===== src/rtl/dac_spi_pkg.sv =====
// Shared definitions for the DAC SPI serializer.
// Contents: FSM state encoding, frame/data widths, counter widths and the
// frame builder (two's-complement sample -> 16-bit DAC frame).
package dac_spi_pkg;

    localparam int unsigned FRAME_BITS = 16;
    localparam int unsigned DATA_BITS  = 12;
    localparam int unsigned BIT_CNT_W  = $clog2(FRAME_BITS);
    localparam int unsigned DIV_CNT_W  = 8;

    typedef enum logic [1:0] {
        ST_IDLE  = 2'd0,
        ST_SHIFT = 2'd1,
        ST_GAP   = 2'd2
    } state_e;

    // Frame: 2 don't-care zeros, power-down bits, offset-binary sample.
    function automatic logic [FRAME_BITS-1:0] build_frame(
        input logic [1:0]           pd,
        input logic [DATA_BITS-1:0] sample
    );
        return {2'b00, pd, ~sample[DATA_BITS-1], sample[DATA_BITS-2:0]};
    endfunction

endpackage


===== src/rtl/dac_spi_tick.sv =====
// Half-period tick generator for the DAC SPI serializer.
// Ports: clk, reset (async, active low), en_i (count enable; counter is held
// at zero while low), tick_c (one-cycle pulse every DIV_MED enabled cycles).
module dac_spi_tick
    import dac_spi_pkg::*;
#(
    parameter int unsigned DIV_MED = 2
) (
    input  logic clk,
    input  logic reset,
    input  logic en_i,
    output logic tick_c
);

    localparam logic [DIV_CNT_W-1:0] LAST = DIV_CNT_W'(DIV_MED - 1);

    logic [DIV_CNT_W-1:0] cnt_q, cnt_d;

    assign tick_c = en_i && (cnt_q == LAST);

    // Count 0..DIV_MED-1 while enabled, wrap on tick.
    always_comb begin
        cnt_d = cnt_q;
        if (!en_i || tick_c) begin
            cnt_d = '0;
        end else begin
            cnt_d = cnt_q + DIV_CNT_W'(1);
        end
    end

    always_ff @(posedge clk or negedge reset) begin
        if (!reset) begin
            cnt_q <= '0;
        end else begin
            cnt_q <= cnt_d;
        end
    end

endmodule


===== src/rtl/dac_spi_tx.sv =====
// SPI serializer for a DAC121S101-class DAC: one 16-bit frame per accepted
// sample, MSB first, sclk idles high, DAC samples on the sclk falling edge.
// Ports: clk, reset (async, active low), start/dato (sample strobe and signed
// 12-bit sample), busy, done (one-cycle frame-complete pulse), sync_n, sclk,
// sdata. Optional macro DAC_SPI_BUF_EN adds a one-entry latest-wins buffer
// for samples arriving while busy.
module dac_spi_tx
    import dac_spi_pkg::*;
#(
    parameter int unsigned DIV_MED = 2,
    parameter logic [1:0]  PD_MODE = 2'b00
) (
    input  logic                 clk,
    input  logic                 reset,
    input  logic                 start,
    input  logic [DATA_BITS-1:0] dato,
    output logic                 busy,
    output logic                 done,
    output logic                 sync_n,
    output logic                 sclk,
    output logic                 sdata
);

    state_e                 state_q, state_d;
    logic                   phase_q, phase_d;   // 0: sclk-high half, 1: sclk-low half
    logic [BIT_CNT_W-1:0]   bit_cnt_q, bit_cnt_d;
    logic [FRAME_BITS-1:0]  shreg_q, shreg_d;
    logic                   busy_q, busy_d;
    logic                   done_q, done_d;
    logic                   sync_n_q, sync_n_d;
    logic                   sclk_q, sclk_d;
    logic                   sdata_q, sdata_d;
    logic                   tick_c;
    logic                   launch_c;
    logic [DATA_BITS-1:0]   launch_data_c;
    logic [FRAME_BITS-1:0]  frame_c;
`ifdef DAC_SPI_BUF_EN
    logic [DATA_BITS-1:0]   buf_q, buf_d;
    logic                   buf_vld_q, buf_vld_d;
    logic                   gap_end_c;
`endif

    dac_spi_tick #(.DIV_MED(DIV_MED)) u_tick (
        .clk    (clk),
        .reset  (reset),
        .en_i   (state_q != ST_IDLE),
        .tick_c (tick_c)
    );

    // Next-state and output logic.
    always_comb begin
        state_d       = state_q;
        phase_d       = phase_q;
        bit_cnt_d     = bit_cnt_q;
        shreg_d       = shreg_q;
        busy_d        = busy_q;
        done_d        = 1'b0;
        sync_n_d      = sync_n_q;
        sclk_d        = sclk_q;
        sdata_d       = sdata_q;
        launch_c      = 1'b0;
        launch_data_c = dato;
        frame_c       = '0;
`ifdef DAC_SPI_BUF_EN
        buf_d         = buf_q;
        buf_vld_d     = buf_vld_q;
        gap_end_c     = (state_q == ST_GAP) && tick_c && phase_q;
`endif

        case (state_q)
            ST_IDLE: begin
                if (start) begin
                    launch_c = 1'b1;
                end
            end
            ST_SHIFT: begin
                if (tick_c) begin
                    if (!phase_q) begin
                        phase_d = 1'b1;
                        sclk_d  = 1'b0;
                    end else if (bit_cnt_q == '0) begin
                        state_d  = ST_GAP;
                        phase_d  = 1'b0;
                        sclk_d   = 1'b1;
                        sync_n_d = 1'b1;
                        sdata_d  = 1'b0;
                        done_d   = 1'b1;
                    end else begin
                        // Next bit appears at the start of the sclk-high half.
                        bit_cnt_d = bit_cnt_q - BIT_CNT_W'(1);
                        phase_d   = 1'b0;
                        sclk_d    = 1'b1;
                        sdata_d   = shreg_q[FRAME_BITS-1];
                        shreg_d   = {shreg_q[FRAME_BITS-2:0], 1'b0};
                    end
                end
            end
            ST_GAP: begin
                if (tick_c) begin
                    if (!phase_q) begin
                        phase_d = 1'b1;
                    end else begin
`ifdef DAC_SPI_BUF_EN
                        // A start in this very cycle is newer than the buffer.
                        if (start) begin
                            launch_c  = 1'b1;
                            buf_vld_d = 1'b0;
                        end else if (buf_vld_q) begin
                            launch_c      = 1'b1;
                            launch_data_c = buf_q;
                            buf_vld_d     = 1'b0;
                        end
`endif
                        if (!launch_c) begin
                            state_d = ST_IDLE;
                            phase_d = 1'b0;
                            busy_d  = 1'b0;
                        end
                    end
                end
            end
            default: begin
                state_d = ST_IDLE;
            end
        endcase

        // Load a new frame; bit 15 is presented immediately, the rest shifts.
        if (launch_c) begin
            frame_c   = build_frame(PD_MODE, launch_data_c);
            state_d   = ST_SHIFT;
            phase_d   = 1'b0;
            bit_cnt_d = BIT_CNT_W'(FRAME_BITS - 1);
            busy_d    = 1'b1;
            sync_n_d  = 1'b0;
            sclk_d    = 1'b1;
            sdata_d   = frame_c[FRAME_BITS-1];
            shreg_d   = {frame_c[FRAME_BITS-2:0], 1'b0};
        end

`ifdef DAC_SPI_BUF_EN
        if (start && busy_q && !gap_end_c) begin
            buf_d     = dato;
            buf_vld_d = 1'b1;
        end
`endif
    end

    always_ff @(posedge clk or negedge reset) begin
        if (!reset) begin
            state_q   <= ST_IDLE;
            phase_q   <= 1'b0;
            bit_cnt_q <= '0;
            shreg_q   <= '0;
            busy_q    <= 1'b0;
            done_q    <= 1'b0;
            sync_n_q  <= 1'b1;
            sclk_q    <= 1'b1;
            sdata_q   <= 1'b0;
`ifdef DAC_SPI_BUF_EN
            buf_q     <= '0;
            buf_vld_q <= 1'b0;
`endif
        end else begin
            state_q   <= state_d;
            phase_q   <= phase_d;
            bit_cnt_q <= bit_cnt_d;
            shreg_q   <= shreg_d;
            busy_q    <= busy_d;
            done_q    <= done_d;
            sync_n_q  <= sync_n_d;
            sclk_q    <= sclk_d;
            sdata_q   <= sdata_d;
`ifdef DAC_SPI_BUF_EN
            buf_q     <= buf_d;
            buf_vld_q <= buf_vld_d;
`endif
        end
    end

    assign busy   = busy_q;
    assign done   = done_q;
    assign sync_n = sync_n_q;
    assign sclk   = sclk_q;
    assign sdata  = sdata_q;

endmodule

===== config.mk =====
export PLATFORM = asap7
export DESIGN_NAME = dac_spi_tx
export DESIGN_NICKNAME = d
export VERILOG_FILES = /design/src/rtl/dac_spi_pkg.sv /design/src/rtl/dac_spi_tick.sv /design/src/rtl/dac_spi_tx.sv
export SDC_FILE = /design/constraint.sdc
export NUM_CORES = 1
export LEC_CHECK = 0
export CORE_AREA = 2 2 9 9.2
export CORNER = WC
export DETAILED_ROUTE_END_ITERATION = 6
export DIE_AREA = 0 0 11 11.2
export DONT_BUFFER_PORTS = 1
export PLACE_DENSITY = 0.73
export SYNTH_ARGS = -nofsm -noshare
export SYNTH_HDL_FRONTEND = slang
export SYNTH_SLANG_ARGS = --single-unit

===== constraint.sdc =====
# times in ps, capacitances in fF
create_clock -name clk -period 840 [get_ports clk]
set_input_delay 168 -clock clk [delete_from_list [all_inputs] [get_ports clk]]
set_output_delay 168 -clock clk [all_outputs]
set_load 2 [all_outputs]

==> run_results.csv, run 1 <==
group,metric,value,unit
detailed_routing,vias,1798,
clock_tree,cts_buffers,5,
floorplan,io_pins,20,
pwr,power.share.clock,14.6,%
detailed_routing,wl_m2,167,microns
setup_path,cp_top_family,"compound AO/OA/AOI/OAI gates",
yosys,synthCells,185,
yosys,synthDistinctLibCells,33,
pwr,p_sw,50.4,uW
yosys,synthArstFlopShare,100,%
clock_tree,h-tree-depth,2,
timing,fin_crit_sh,63.1,%
pwr,p_int,102,uW
yosys,synth-compound-area-share,21.7,%
detailed_routing,avgViaCountPerCell,6.73,
pwr,p_seq_share,48.2,%
yosys,yosysSeqAreaShare,47.3,%
global_routing,grt_max_degree,36,
detailed_routing,ant_nets,0,
cells_and_area,area_growth,9.00,%
yosys,synth_area_leaders,"DFFASRHQNx1 (47%), OA22x2 (4.7%), OA21x2 (4.4%)",
floorplan,coreArea,48.5,sq um
clock_tree,cts_resized,0,
setup_path,endpoint_kind,"register",
clock_tree,numClockSinks,35,
cells_and_area,diodes,0,
floorplan,die_h,11.2,microns
pwr,ir_worst_vdd,1.06,mV
pwr,swShare,32.9,%
yosys,synthSimpleGateAreaFrac,20.9,%
pwr,power.total,153,uW
clock_tree,postCtsSetupRepairBufs,0,
setup_path,critPathSlowestCell,"AND3x1",
yosys,synth_xor_area_share,1.72,%
timing,worst_pin_slew,254,ps
clock_tree,clk_latency,76,ps
global_routing,grt_pass1_wl,788,microns
detailed_routing,firstDrtPassIters,2,
timing,setup_tns,0,ps
detailed_routing,route.detailed.drc,0,
placement,port-buffer-count,0,
yosys,synthAdderAreaFrac,0,%
placement,placedCellCount,259,
timing,finalHoldViolations,0,
cells_and_area,layout.nets,229,
cells_and_area,fill_cells,262,
clock_tree,cts_hold_buf,0,
timing,slew_headroom,20.8,%
yosys,ys_warn_count,1,
setup_path,cp.arrival,577,ps
floorplan,die_area,123,sq um
clock_tree,cts_root_buf,"BUFx2",
cells_and_area,fin_cells,267,
detailed_routing,dr_wl_m3,229,microns
setup_path,crit_fanout,20,
run,maxCapViolCount,0,
placement,pre_cts_ws,317,ps
timing,setup_ws,310,ps
detailed_routing,wl_m4,53,microns
pwr,leakage,0.267,uW
global_routing,grt_remaining_overflow,0,
min_path,hold_path.class,"input port to async pin",
timing,finalMaxSlewViolations,0,
setup_path,cp_cell_sequence,"AND3x1 > AO31x2 > OA22x2",
floorplan,dieWidth,11,microns
clock_tree,path_clk_slew,50,ps
clock_tree,cts_buffer_depth,2,
detailed_routing,routedWlPerCell,1.76,microns
timing,min_period,530,ps
cells_and_area,final_util,63.0,%
setup_path,critPathBufInv,0,
clock_tree,cts_tree,"done",
timing,fmax,1.89,GHz
yosys,synth_top_area_cell,"DFFASRHQNx1",
outcome,status,"finished clean",
placement,gp_congestion,0.542,
floorplan,start_util,57.8,%
timing,grt_setup_unrepaired,"no",
placement,dp_hpwl,341,microns
detailed_routing,drtIter0Drc,43,
setup_path,startpoint_type,"register",
yosys,synth_seq_cells,35,
detailed_routing,wl,470,microns
setup_path,slowest_delay,155,ps
timing,skew,8.78,ps
yosys,synth_comb_area_leader,"compound AO/OA/AOI/OAI gates",
setup_path,critPathKind,"register to register",
floorplan,rows,26,
cells_and_area,drive_above_1_share,22.8,%
setup_path,critPathRequiredTime,886,ps
yosys,dominantRegCellSynth,"DFFASRHQNx1",
pwr,p_comb_share,37.2,%
global_routing,grt_pass1_vias,1692,
global_routing,grt_util_all_layers,4.87,%
pwr,powerDensity,5010,nW/um^2
yosys,synth_area,28.0,sq um
yosys,yosysTopAreaCellShare,47.3,%
timing,setup_viol,0,
yosys,syn_area_per_cell,0.151,sq um
==> routing by layer <==
layer  part of all wire [%]  global-route usage [%]  up-vias
M1                        -                       -      672
M5                      4.0                    2.09        0
M3                       49                    9.31       95
M4                       11                    2.45       17
M6                        0                       0        0
M2                       36                    10.0     1014
M7                        0                       0        -
==> power groups by stage <==
stage,sequential (uW),clock (uW),combinational (uW)
after floorplan,72.8,0,53.7
after global placement,74.5,0,55.7
after detailed placement,74.8,0,56.8
after CTS,73.7,22.8,57.0
after global routing,75.0,24.1,59.8
final,73.8,22.3,56.9
==> synth_stat cells, drive strengths merged, types with 3 or more instances <==
master,n
AND2,6
AND3,10
AND4,5
AO21,3
AOI21,4
AOI22,4
BUF,12
DFFASRHQN,35
INV,25
NAND2,11
OA21,12
OA211,4
OA22,9
OAI21,7
OAI22,4
OR2,3
OR3,12
OR5,6
==> cells by family (layout without fill, tap and decap cells) <==
group           Yosys count  after routing
other cells               1             35
xor+xnor                  3              3
simple gates             60             60
buf+inv                  37             33
flops                    35             35
compound gates           49             49
==> cell type report <==
type                            instances  area, sq um  area share [%]
Clock buffer                            8        0.714            2.34
Inverter                               25         1.11            3.63
Multi-Input combinational cell        112         12.4            40.6
Sequential cell                        35         13.3            43.4
Tap cell                               52         1.52            4.96
Tie cell                               35         1.53            5.01
==> worst paths after layout <==
kind	from	to	slack (ps)	depth (start not counted)
max in group asynchronous	reset	sclk	755	0
worst min register to register	shreg_q[15]	shreg_q[15]	81	1
worst max register to register	state_q[1]	shreg_q[7]	310	3
worst max-delay path	state_q[1]	shreg_q[7]	310	3
worst min-delay path	reset	sync_n	35	0
min in group clk	shreg_q[15]	shreg_q[15]	81	1
==> state kept, by name (all words and copies together) (netlist names), 2 cells and up <==
signal and count:
shreg_q 15, u_tick.cnt_q 8, bit_cnt_q 4, state_q 2
==> stage by stage <==
| step | hold slack (ps) | instance area, sq um |
|---|---|---|
| 2_1_floorplan | 77.2 | 29.5 |
| 3_3_place_gp | 79.9 | 29.8 |
| 3_5_place_dp | 80.8 | 29.8 |
| 4_1_cts | 34.9 | 30.5 |
| 5_1_grt | 27.5 | 30.5 |
| 6_report | 35.3 | 30.5 |
==> placed cells by master (no fill, tap or decap) <==
cell	n
AOI21x1	4
AND3x1	9
NOR2x1	2
OAI22x1	4
BUFx2	7
AO31x2	1
AND5x2	1
AND5x1	1
XNOR2x2	1
OA211x2	4
OR4x1	2
INVx1	24
OR3x1	12
NAND2x1	11
AO21x1	3
TIEHIx1	35
DFFASRHQNx1	35
OA22x2	9
OR2x2	3
XOR2x2	2
OR5x1	6
BUFx10	1
NAND3x1	1
INVx2	1
AND3x2	1
OAI21x1	7
AND4x1	5
AOI22x1	4
AND2x2	6
OA21x2	12
AO22x1	1
Note: power is estimated with default switching activity, not from simulation.
==> inputs of run 2 (changes only) <==
==> constraint.sdc (replaced) <==
# times in ps, capacitances in fF
create_clock -name clk -period 554 [get_ports clk]
set_input_delay 110.8 -clock clk [delete_from_list [all_inputs] [get_ports clk]]
set_output_delay 110.8 -clock clk [all_outputs]
set_load 2 [all_outputs]
==> run 2 against run 1 <==
First-iteration DRC count shrank 49%. Sequential share of layout area decreased by 0.41 points. Die area unchanged. Global-route usage up 0.094 points. Routed wire length rose by 5.1%. Worst setup slack worse by 220 ps. Largest power group unchanged. Highest routed layer unchanged.
==> run_results.csv, run 2 (synthesized netlist as in run 1, its figures left out) <==
group,metric,value,unit
detailed_routing,wl,494,microns
floorplan,die_h,11.2,microns
setup_path,startpoint_type,"register",
floorplan,io_pins,20,
setup_path,crit_fanout,18,
outcome,status,"finished clean",
clock_tree,postCtsSetupRepairBufs,0,
cells_and_area,drive_above_1_share,23.9,%
clock_tree,numClockSinks,35,
floorplan,start_util,57.8,%
global_routing,grt_pass1_vias,1637,
cells_and_area,max_flop_register,"shreg_q",
timing,hold_ws,27.9,ps
global_routing,grt_max_degree,36,
floorplan,die_area,123,sq um
global_routing,busiest_layer,"M2",
detailed_routing,firstDrtPassIters,3,
placement,gp_congestion,0.521,
cells_and_area,fill_cells,250,
setup_path,r2r_setup_slack,90,ps
setup_path,r2r_end,"shreg_q[1]",
cells_and_area,multi_input_area,12.4,sq um
timing,setup_viol,0,
global_routing,grt_pass1_wl,806,microns
clock_tree,h-tree-depth,2,
setup_path,critPathKind,"register to register",
floorplan,rows,26,
global_routing,m2_usage,11.2,%
detailed_routing,drtIter0Drc,22,
clock_tree,cts_buffer_depth,2,
setup_path,rr_worst_depth,4,
timing,fin_crit_sh,83.8,%
cells_and_area,largest_reg_flops,15,
cells_and_area,area_growth,10.0,%
clock_tree,clk_latency,77,ps
min_path,min_path_cells,2,
setup_path,worstReg2RegStart,"bit_cnt_q[1]",
global_routing,grtUsagem3,9.03,%
cells_and_area,final-seq-area,13.3,sq um
setup_path,slowest_delay,140,ps
cells_and_area,layout.nets,232,
placement,dp_hpwl,354,microns
global_routing,m4_usage,2.55,%
placement,port-buffer-count,0,
setup_path,cp_cell_sequence,"AND4x1 > INVx1 > AO31x2 > OAI22x1",
timing,grt_setup_unrepaired,"no",
run,maxCapViolCount,0,
timing,setup_tns,0,ps
floorplan,coreArea,48.5,sq um
pwr,powerDensity,7670,nW/um^2
clock_tree,path_clk_slew,51,ps
clock_tree,cts_buffers,5,
detailed_routing,vias,1833,
detailed_routing,routedWlPerCell,1.83,microns
cells_and_area,diodes,0,
timing,finalHoldViolations,0,
setup_path,critPathBufInv,1,
pwr,leakage,0.273,uW
setup_path,cp.arrival,506,ps
cells_and_area,largestRegisters,"shreg_q: 15 flops, u_tick.cnt_q: 8 flops, bit_cnt_q: 4 flops",
setup_path,critPathRequiredTime,595,ps
pwr,ir_worst_vdd,1.36,mV
floorplan,dieWidth,11,microns
cells_and_area,most-common-layout-cells,"DFFASRHQNx1 (35), TIEHIx1 (35), INVx1 (24)",
min_path,worstHoldStart,"dato[8]",
setup_path,cp_top_family,"simple AND/OR/NAND/NOR gates",
setup_path,crit_path_start,"bit_cnt_q[1]",
detailed_routing,route.detailed.drc,0,
timing,fmax,2.15,GHz
global_routing,grt_remaining_overflow,0,
timing,skew,8.23,ps
setup_path,critPathSlowestCell,"AND4x1",
timing,worst_pin_slew,238,ps
min_path,min_to,"shreg_q[9]",
min_path,hold_path.class,"input port to register",
timing,finalMaxSlewViolations,0,
clock_tree,cts_tree,"done",
global_routing,grt_util_all_layers,4.96,%
timing,slew_headroom,25.8,%
detailed_routing,ant_nets,0,
clock_tree,cts_resized,0,
detailed_routing,avgViaCountPerCell,6.79,
setup_path,endpoint_kind,"register",
clock_tree,cts_root_buf,"BUFx2",
timing,min_period,464,ps
==> run 2: final cells by class <==
| cell class | count | area share, % |
|---|---|---|
| Sequential cell | 35 | 43.0 |
| Clock buffer | 8 | 2.55 |
| Timing Repair Buffer | 3 | 0.709 |
| Multi-Input combinational cell | 112 | 40.2 |
| Inverter | 25 | 3.59 |
| Tie cell | 35 | 4.96 |
| Tap cell | 52 | 4.92 |
==> run 2: where the power goes <==
part           internal [uW]  switching, uW
registers               89.8           22.7
clock network           18.0           18.5
logic                   49.8           37.6
total                    158           78.7
==> run 2: layer usage <==
metal / wire length (microns) / up-vias
M7: 0 / -
M6: 0 / 0
M5: 15 / 0
M4: 59 / 13
M3: 238 / 115
M2: 181 / 1027
M1: - / 678
==> run 2: stage by stage <==
| stage | setup slack (ps) | std cells | utilization [%] | total power [uW] | area, sq um |
|---|---|---|---|---|---|
| finish | 89.5 | 270 | 63.6 | 237 | 30.8 |
| global route | 76.5 | 270 | 63.6 | 245 | 30.8 |
| CTS | 96.6 | 270 | 63.6 | 236 | 30.8 |
| detailed placement | 107 | 261 | 61.8 | 200 | 30.0 |
| global placement | 114 | 261 | 61.8 | 197 | 30.0 |
| floorplan | 163 | 219 | - | 192 | 29.5 |
==> run 2: worst max-delay path by stage <==
| stage | end | cells past startpoint |
|---|---|---|
| 3_3_place_gp | shreg_q[1] | 4 |
| 5_1_grt | shreg_q[1] | 4 |
| 2_1_floorplan | shreg_q[5] | 5 |
| 3_5_place_dp | shreg_q[9] | 4 |
| 6_report | shreg_q[1] | 4 |
| 4_1_cts | shreg_q[1] | 4 |
==> run 2: repair_timing <==
action / 4_1_cts / 5_1_grt
endpoints found under the hold margin: 35 / 0
setup endpoints to repair: 0 / 0
hold buffers: 1 / 0
